## config.mk

```make
export PLATFORM = ihp-sg13g2
export DESIGN_NAME = gate_test_sequencer
export DESIGN_NICKNAME = d
export VERILOG_FILES = /design/src/rtl/gate_test_sequencer.sv
export SDC_FILE = /design/constraint.sdc
export NUM_CORES = 1
export LEC_CHECK = 0
export ABC_AREA = 1
export BUFFER_PORTS_ARGS = -buffer_cell sg13g2_buf_2
export CAP_MARGIN = 20
export CORE_MARGIN = 17
export CORE_UTILIZATION = 45
export CTS_BUF_LIST = sg13g2_buf_16
export CTS_CLUSTER_SIZE = 6
export DETAILED_ROUTE_END_ITERATION = 10
export MAX_ROUTING_LAYER = Metal4
export PLACE_DENSITY = 0.73
export SETUP_SLACK_MARGIN = 0.5
export SKIP_CTS_REPAIR_TIMING = 1
export SLEW_MARGIN = 20
export SYNTH_ARGS = -nofsm -noshare
export SYNTH_HDL_FRONTEND = slang
export SYNTH_SLANG_ARGS = --single-unit
```

## constraint.sdc

```tcl
create_clock -name clk -period 1 [get_ports clk]
set_input_delay 0.05 -clock clk [delete_from_list [all_inputs] [get_ports clk]]
set_output_delay 0.05 -clock clk [all_outputs]
set_load 0.01 [all_outputs]
```

## src/rtl/gate_test_sequencer.sv

```systemverilog
// Sequences the four input vectors of a 2-input AND gate, waits a programmable dwell,
// samples the gate output and records per-vector mismatches.
module gate_test_sequencer #(
  parameter int DWELL_W = 8
) (
  input  logic               clk,
  input  logic               rstN,
  input  logic               start,
  input  logic               abort,
  input  logic [DWELL_W-1:0] dwell,
  input  logic               gateOut,
  output logic               input1,
  output logic               input2,
  output logic               busy,
  output logic               done,
  output logic               pass,
  output logic [3:0]         failMask,
  output logic [2:0]         errCount
);

  typedef enum logic [1:0] {IDLE, SETTLE, SAMPLE, DONE} state_e;

  state_e             state_q, state_d;
  logic [1:0]         v_q, v_d;
  logic [DWELL_W-1:0] cnt_q, cnt_d, dwl_q, dwl_d;
  logic               in1_q, in1_d, in2_q, in2_d;
  logic               busy_q, busy_d, done_q, done_d, pass_q, pass_d;
  logic [3:0]         mask_q, mask_d;
  logic [2:0]         err_q, err_d;

  always_ff @(posedge clk or negedge rstN) begin
    if (!rstN) begin
      state_q <= IDLE;
      v_q     <= '0;
      cnt_q   <= '0;
      dwl_q   <= '0;
      in1_q   <= 1'b0;
      in2_q   <= 1'b0;
      busy_q  <= 1'b0;
      done_q  <= 1'b0;
      pass_q  <= 1'b0;
      mask_q  <= '0;
      err_q   <= '0;
    end else begin
      state_q <= state_d;
      v_q     <= v_d;
      cnt_q   <= cnt_d;
      dwl_q   <= dwl_d;
      in1_q   <= in1_d;
      in2_q   <= in2_d;
      busy_q  <= busy_d;
      done_q  <= done_d;
      pass_q  <= pass_d;
      mask_q  <= mask_d;
      err_q   <= err_d;
    end
  end

  always_comb begin
    state_d = state_q;
    v_d     = v_q;
    cnt_d   = cnt_q;
    dwl_d   = dwl_q;
    pass_d  = pass_q;
    mask_d  = mask_q;
    err_d   = err_q;
    case (state_q)
      IDLE: begin
        if (start && !abort) begin
          state_d = SETTLE;
          v_d     = '0;
          // A zero dwell is promoted to one so every vector settles at least a cycle.
          dwl_d   = (dwell == '0) ? DWELL_W'(1) : dwell;
          cnt_d   = dwl_d;
          mask_d  = '0;
          err_d   = '0;
          pass_d  = 1'b0;
        end
      end
      SETTLE: begin
        if (abort) begin
          state_d = IDLE;
        end else begin
          cnt_d = cnt_q - DWELL_W'(1);
          if (cnt_q <= DWELL_W'(1)) state_d = SAMPLE;
        end
      end
      SAMPLE: begin
        if (abort) begin
          state_d = IDLE;
        end else begin
          // Inputs currently driven are v_q, so the reference is v_q[0] & v_q[1].
          if (gateOut != (v_q[0] & v_q[1])) begin
            mask_d[v_q] = 1'b1;
            err_d       = err_q + 3'd1;
          end
          if (v_q == 2'd3) begin
            state_d = DONE;
            pass_d  = (err_d == 3'd0);
          end else begin
            state_d = SETTLE;
            v_d     = v_q + 2'd1;
            cnt_d   = dwl_q;
          end
        end
      end
      default: state_d = IDLE;
    endcase
    busy_d = (state_d == SETTLE) || (state_d == SAMPLE);
    done_d = (state_d == DONE);
    in1_d  = busy_d & v_d[0];
    in2_d  = busy_d & v_d[1];
  end

  assign input1   = in1_q;
  assign input2   = in2_q;
  assign busy     = busy_q;
  assign done     = done_q;
  assign pass     = pass_q;
  assign failMask = mask_q;
  assign errCount = err_q;

endmodule

```

**Yosys cells after proc, flatten, opt, wreduce, memory -nomap -nowiden**

Index checks and enable logic that the tools add are counted.
W data, S select, Z words.

- Flip-flop bits (word level): 32
- Latch bits: 0
- RAM bits: 0
- Bits in read-only memories: 0
- Input port bits: 13
- Output and inout bits: 12
- Word-level logic and storage cells: 80
- Memories: 0

- Add/subtract/negate cells: 3
- $mul: 0
- Div/mod/pow operators: 0
- $lt $le $gt $ge: 3
- Equal/unequal tests: 13
- Shifts and indexed selects: 0
- Muxes and demuxes: 32
- Bitwise operators: 4
- Reduce and logical (&&, ||, !) cells: 14

Operator list:

| kind | count |
|---|---|
| $mux W8 | 5 |
| $pmux W8 S3 | 1 |
| $mux W2 | 8 |
| $mux W3 | 5 |
| $mux W4 | 3 |
| $ne A2 B2 Y1 const B | 6 |
| $eq A2 B2 Y1 const B | 4 |
| $le A8 B1 Y1 const B | 1 |
| $logic_not A8 Y1 | 1 |
| $pmux W4 S2 | 1 |
| $reduce_and A4 Y1 | 2 |
| $sub A8 B1 Y8 const B | 1 |
| $pmux W2 S3 | 1 |
| $pmux W3 S2 | 1 |
| $reduce_and A5 Y1 | 1 |
| $eq A2 B1 Y1 const B | 2 |
| $mux W1 | 4 |
| $or A4 B4 Y4 | 1 |
| $pmux W2 S2 | 1 |
| $add A3 B1 Y3 const B | 1 |
| $and A1 B1 Y1 | 3 |
| $logic_not A3 Y1 | 1 |
| $lt A2 B3 Y1 const B | 1 |
| $reduce_and A3 Y1 | 1 |
| 12 further kinds | 13 |

**Logic depth before layout (Yosys ltp)**

Gate-level depths: netlist of the first run.

- Word-level depth: 9
- Depth in mapped cells: 8
- Gate-level depth less buffers: 8

**Worst setup path before layout of the first run**

OpenSTA, ideal clock, no wires.

- Path kind: register -> register
- Start point: register state_q[0]
- End point: register cnt_q[2]
- Setup time: 0.126 ns
- Data arrival time: 0.790 ns
- Required time: 0.874 ns
- Setup slack: 0.084 ns
- Stages on the path, launching flop included: 9
- Path buffers: 2
- Period minus slack after synthesis: 0.916 ns
- Path through: dfrbpq_1 inv_4 nor2_2 nand2_2 nand3_1 buf_8 buf_16 nand2_1 o21ai_1

- Cells in the longest elaborated chain, start to end: 3
- Elaborated cells between the ends (all ways): 10
- Classes of those cells: 6 x eq/ne; 1 x mux; 3 x reduce/logical

Ends and longest elaborated chain:

| item | line | RTL |
|---|---|---|
| start: declaration | 23 | `state_e state_q, state_d;` |
| start signal: assignment | 45 | `state_q <= state_d;` |
| $eq A2 B2 Y1, or another cell as far along | 67 | `case (state_q)` |
| $ne A2 B2 Y1 (no line) or $reduce_bool A3 Y1 (tied branches) | -- |  |
| $reduce_and A5 Y1 (no line) | -- |  |
| end signal: assignment | 47 | `cnt_q <= cnt_d;` |
| end: declaration | 25 | `logic [DWELL_W-1:0] cnt_q, cnt_d, dwl_q, dwl_d;` |

Parallel ways exist; a longest one is shown, timed or not.
A chain may end at the register's enable or synchronous reset.

**Worst setup path after layout of the first run**

- Start point: register state_q[1]
- End point: register cnt_q[3]

Same word-level chain as after synthesis.

==> results of run 1 <==
through the flow:
step	setup WS (ps)	area, sq um	setup TNS, ps	cells	util, %
after global routing	-9.69	4170	-9.69	281	63.7
after global placement	57.0	3410	0	248	52.1
after CTS	34.6	3860	0	264	58.9
final	63.7	4170	0	281	63.7
after floorplan	118	3140	0	207	-
after detailed placement	43.0	3410	0	248	52.1
kinds of logic (layout without fill, tap and decap cells):
logic type	count (synthesis)	in the layout
AOI/OAI and AO/OA	43	43
xor gates and xnor gates	3	3
buffers and inverters	33	107
DFF	32	32
and+or+nand+nor	96	96
power groups by stage:
stage | logic (mW) | registers, mW | clock network [mW]
after floorplan | 0.382 | 2.11 | 0
after global placement | 0.500 | 2.12 | 0
after detailed placement | 0.506 | 2.12 | 0
after CTS | 0.511 | 2.11 | 1.82
after global routing | 0.695 | 2.14 | 1.88
final | 0.626 | 2.13 | 1.80
worst max-delay path: cells and delay by family, from the launching register on:
family,cells,cell delay (ps)
and+or+nand+nor,4,260
DFF,1,210
AOI/OAI and AO/OA,2,100
buffers and inverters,3,250
cells in the mapped netlist:
library cell	number
sg13g2_a21o_1	1
sg13g2_a21oi_1	7
sg13g2_a21oi_2	4
sg13g2_a22oi_1	7
sg13g2_and2_1	4
sg13g2_buf_1	1
sg13g2_buf_16	1
sg13g2_buf_2	1
sg13g2_buf_8	1
sg13g2_dfrbpq_1	32
sg13g2_inv_1	25
sg13g2_inv_2	2
sg13g2_inv_4	2
sg13g2_nand2_1	40
sg13g2_nand2_2	4
sg13g2_nand2b_1	7
sg13g2_nand3_1	12
sg13g2_nand4_1	2
sg13g2_nor2_1	17
sg13g2_nor2_2	5
sg13g2_nor2b_1	1
sg13g2_nor2b_2	2
sg13g2_nor3_1	2
sg13g2_o21ai_1	24
sg13g2_xnor2_1	3
final cells by class:
cell class / instances / area share, %
inverters: 29 / 4.52
flip-flops and latches: 32 / 38.2
clock inverters: 7 / 0.913
multi-input cells: 142 / 31.9
clock buffers: 9 / 9.78
repair buffers: 62 / 14.7
final timing paths:
path | endpoint | from | cells past startpoint
max in group asynchronous | pass | rstN | 3
setup reg to reg | cnt_q[3] | state_q[1] | 9
hold / removal | dwl_q[5] | dwell[5] | 3
setup / recovery | cnt_q[3] | state_q[1] | 9
hold reg to reg | failMask[0] | failMask[0] | 2
min in group asynchronous | cnt_q[5] | rstN | 1
metal layers:
metal	vias to the layer above	GRT usage, %	wire (microns)	share of wire (%)
Metal5	-	-	0	0
Metal2	698	14.0	3030	53
Metal4	0	0	167	2.9
Metal3	34	8.78	2470	44
Metal1	839	-	-	-
registers in the layout, summed over array words and instances (netlist names):
signal,count
v_q,2
cnt_q,8
input2,1
dwl_q,8
state_q,2
input1,1
failMask,4
errCount,3
busy,1
done,1
pass,1
==> impl_metrics.json, run 1 <==
{
  "run_status": "completed",
  "io_buffer_count": 24,
  "synth_simple_gate_area_share_pct": 25.7,
  "num_tap_cells": 0,
  "postRouteAntennaNets": 0,
  "net_load_switching_power_mw": 0.908,
  "cts-root-to-sink-buffers": 2,
  "core-area_sq_um": 6550,
  "floorplan.die_area_sq_um": 13700,
  "relSlewSlack_pct": 90.8,
  "cp_data_required_time_ps": 1040,
  "grt_pass1_vias": 1512,
  "p_per_area_nw_per_um2": 1090,
  "synth_compound_area_share_pct": 13.8,
  "die_x_microns": 117,
  "worst_hold_path_type": "in2reg",
  "finClkSkew_ps": 2.48,
  "timing.fmax_mhz": 1070,
  "fillCellCount": 337,
  "power_frac_clock_pct": 39.5,
  "firstDrtPassIters": 4,
  "num_vias": 1571,
  "biggest_area_consumer_among_synthesized_cells": "sg13g2_dfrbpq_1",
  "cells_taking_the_most_area_after_synthesis": "sg13g2_dfrbpq_1, sg13g2_nand2_1, sg13g2_o21ai_1",
  "cts_tree": "built",
  "critPathLaunchType": "register",
  "post_synth_inst_count": 207,
  "clk_latency_ps": 160,
  "total_power_mw": 4.55,
  "setup_viol_count_final": 0,
  "synth_comb_area_leader": "simple AND/OR/NAND/NOR gates",
  "final_nets": 289,
  "antenna_found_initial": 0,
  "grt_start_max_net_pins": 9,
  "synth.distinct_cells": 25,
  "gp_routability_congestion": 0.573,
  "mappedNetlistNets": 220,
  "number_of_synthesis_warnings": 1,
  "vdd_ir_drop_max_mv": 15.9,
  "route.detailed.vias_per_inst": 5.59,
  "numCtsBuffers": 9,
  "grt_setup_unrepaired": "true",
  "sw_frac_of_total_pct": 20.0,
  "critical_path.slowest_cell": "sg13g2_dfrbpq_2",
  "register_area_sq_um": 1590,
  "r2r_setup_slack_ps": 60,
  "critPathKind": "reg2reg",
  "die-height_microns": 117,
  "multi_input_combinational_cell_area_sq_um": 1330,
  "drc": 0,
  "final_hold_slack_ps": 92.7,
  "placement_rows": 21,
  "grt_first_pass_wirelength_mm": 8.43,
  "clock_root_buffer_master": "sg13g2_buf_16",
  "worstMarginPinSlew_ps": 231,
  "clkSinkCount": 32,
  "cts_max_level": 3,
  "worst_path_largest_cell_delay_ps": 210,
  "hpwl_mm": 4.05,
  "pwr-share-comb_pct": 13.8,
  "drt_iter0_markers": 74,
  "number_of_hold_violations_in_the_final_report": 0,
  "power_report.internal_total_mw": 3.64,
  "timing.critical_path.to_type": "register",
  "routed_wl_mm": 5.67,
  "n_antenna_cell": 0,
  "max_cap_violations": 0,
  "mean_area_per_synthesized_cell_sq_um": 14.9,
  "timing.critical_path.cells": "inv_2, nor2_2, nand3_1, nand3_1, buf_4, buf_8, o21ai_1, nand2_1, o21ai_1",
  "synth_seq_area_share_pct": 50.7,
  "drv_slew": 0,
  "final_min_period_over_clock_period_pct": 93.6,
  "initial_utilization_pct": 47.2,
  "most_common_cell_after_layout_fill_and_taps_aside": "sg13g2_nand2_1",
  "post_route_cells_drive_above_1_share_pct": 34.9,
  "cts.reportedPaths.clkPinSlew_ps": 20,
  "seq_power_share_pct": 46.7,
  "synth.area.mux_share_pct": 0,
  "static-leakage-power_nw": 182,
  "crit_arrival_ps": 970,
  "drv_fanout": 0,
  "maximum_fanout_along_the_worst_path": 7,
  "area_growth_syn_to_layout_pct": 35.0,
  "syn_area_sq_um": 3090,
  "finalWorstPathRequiredPeriod_ps": 936,
  "synth_xor_xnor_area_share_pct": 1.41,
  "design.portCount": 25,
  "flip_flop_and_latch_count_after_synthesis": 32,
  "grt_usage_pct": 7.71,
  "route.detailed.wl_per_inst_microns": 20.2,
  "overflow": 0,
  "synth_top_cell_area_share_pct": 50.7,
  "commonest_cells_after_routing_fill_and_taps_aside": "sg13g2_nand2_1, sg13g2_buf_2, sg13g2_inv_1"
}
No activity file was read; power rests on OpenSTA's default activity.
==> run 2, diff against run 1 <==
==> constraint.sdc (replaced) <==
create_clock -name clk -period 0.96 [get_ports clk]
set_input_delay 0.048 -clock clk [delete_from_list [all_inputs] [get_ports clk]]
set_output_delay 0.048 -clock clk [all_outputs]
set_load 0.01 [all_outputs]
==> run 2 against run 1 <==
  * Wire length rose by 4.9%
  * Combinational power shrank 2%
  * Fmax fell by 0.45%
  * Via count increased by 1.2%
  * Non-clock buffer count unchanged
  * Hold slack improved by 1.4 ps
  * Cell count decreased by 0.71%
  * Critical path type unchanged
  * Highest routed layer unchanged
==> impl_metrics.json, run 2 (synthesis results as in run 1) <==
{
  "antenna_found_initial": 0,
  "number_of_hold_violations_in_the_final_report": 0,
  "grt_first_pass_wirelength_mm": 9.30,
  "rr_worst_depth": 8,
  "clkSinkCount": 32,
  "cts_max_level": 3,
  "n_antenna_cell": 0,
  "drv_fanout": 0,
  "timing.rr.start": "state_q[1]",
  "cp_data_required_time_ps": 990,
  "maximum_fanout_along_the_worst_path": 5,
  "die-height_microns": 117,
  "fin_ws_ps": 19.4,
  "die_x_microns": 117,
  "timing.critical_path.to_type": "register",
  "numCtsBuffers": 9,
  "drv_slew": 0,
  "p_per_area_nw_per_um2": 1140,
  "setup_viol_count_final": 0,
  "grt_start_max_net_pins": 9,
  "cts.reportedPaths.clkPinSlew_ps": 20,
  "drc": 0,
  "r2r_setup_slack_ps": 20,
  "grt_usage_pct": 8.41,
  "total_power_mw": 4.70,
  "floorplan.die_area_sq_um": 13700,
  "finClkSkew_ps": 1.68,
  "worst_path_largest_cell_delay_ps": 210,
  "critPathLaunchType": "register",
  "postRouteAntennaNets": 0,
  "grt_pass1_vias": 1604,
  "num_tap_cells": 0,
  "run_status": "completed",
  "finalWorstPathRequiredPeriod_ps": 941,
  "worst_hold_path_type": "in2reg",
  "route.detailed.wl_per_inst_microns": 21.3,
  "timing.fmax_mhz": 1060,
  "finish.cell_count_without_fillers": 279,
  "max_cap_violations": 0,
  "gp_routability_congestion": 0.575,
  "route.metal4.wl_microns": 209,
  "final_nets": 289,
  "overflow": 0,
  "cts_tree": "built",
  "fillCellCount": 340,
  "route.detailed.vias_per_inst": 5.70,
  "num_vias": 1590,
  "design.portCount": 25,
  "place_area_sq_um": 3450,
  "initial_utilization_pct": 47.2,
  "critPathKind": "reg2reg",
  "place_ws_ps": -37.8,
  "setup_tns_ps": 0,
  "worst_hold_path.endpoint": "dwl_q[4]",
  "critical_path_depth": 8,
  "area_growth_syn_to_layout_pct": 33.4,
  "io_buffer_count": 24,
  "firstDrtPassIters": 4,
  "hpwl_mm": 4.29,
  "post_route_cells_drive_above_1_share_pct": 30.8,
  "cts-root-to-sink-buffers": 2,
  "worstMarginPinSlew_ps": 218,
  "core-area_sq_um": 6550,
  "placement_rows": 21,
  "hold_path_startpoint": "dwell[4]",
  "routedLengthmetal2_mm": 3.12,
  "commonest_cells_after_routing_fill_and_taps_aside": "sg13g2_nand2_1, sg13g2_inv_1, sg13g2_buf_2",
  "timing.critical_path.cells": "inv_2, nor2_2, nand2_2, inv_4, nor2_2, a21oi_2, nand2b_1, a21oi_2",
  "worstPathBufferInverterCount": 2,
  "clk_latency_ps": 160,
  "finish.instance_area_sq_um": 4120,
  "hold_path_depth": 3,
  "static-leakage-power_nw": 184,
  "crit_arrival_ps": 970,
  "most_common_cell_after_layout_fill_and_taps_aside": "sg13g2_nand2_1",
  "relSlewSlack_pct": 91.3,
  "drt_iter0_markers": 58,
  "timing.rr.end": "failMask[1]",
  "vdd_ir_drop_max_mv": 10.4,
  "metal3RoutedLength_mm": 2.62,
  "grt_setup_unrepaired": "true",
  "final_min_period_over_clock_period_pct": 98.0,
  "timing.critical_path.max_delay_family": "simple AND/OR/NAND/NOR gates",
  "clock_root_buffer_master": "sg13g2_buf_16",
  "routed_wl_mm": 5.94,
  "placed_cells": 254,
  "critical_path.slowest_cell": "sg13g2_dfrbpq_2"
}
-- run 2: tightest hold or removal path: cells and delay by family --
kind / cells / cell delay [ps]
compound gates: 1 / 60
buf+inv: 2 / 100
-- run 2: area by class of cell --
cell class | count | area [sq um] | share of cell area, %
clock buffers | 9 | 408 | 9.90
clock inverters | 5 | 27.2 | 0.660
inverters | 29 | 178 | 4.31
multi-input cells | 142 | 1320 | 32.0
flip-flops and latches | 32 | 1580 | 38.4
repair buffers | 62 | 608 | 14.7
-- run 2: per-stage QoR --
step           hold slack [ps]  util, %
6_report                  94.0     62.9
4_1_cts                   86.6     59.4
3_3_place_gp               250     52.7
2_1_floorplan              145        -
5_1_grt                   94.8     62.9
3_5_place_dp               249     52.7
-- run 2: where the power goes --
part | total [mW] | internal [mW] | switching (mW)
registers | 2.22 | 2.11 | 0.109
logic | 0.614 | 0.269 | 0.345
clock network | 1.87 | 1.37 | 0.495
-- run 2: how the worst max path moves through the flow --
stage	from	to	slack [ps]
finish	state_q[1]	failMask[1]	20
floorplan	state_q[0]	cnt_q[1]	80
global placement	state_q[1]	cnt_q[5]	30
global route	v_q[0]	cnt_q[2]	-50
CTS	state_q[1]	failMask[1]	-40
detailed placement	state_q[1]	failMask[1]	-40
-- run 2: layer usage --
metal | share of wire [%] | vias to the layer above | track usage (%)
Metal5 | 0 | - | -
Metal4 | 3.5 | 0 | 0
Metal3 | 44 | 34 | 9.66
Metal2 | 52 | 713 | 15.1
Metal1 | - | 843 | -
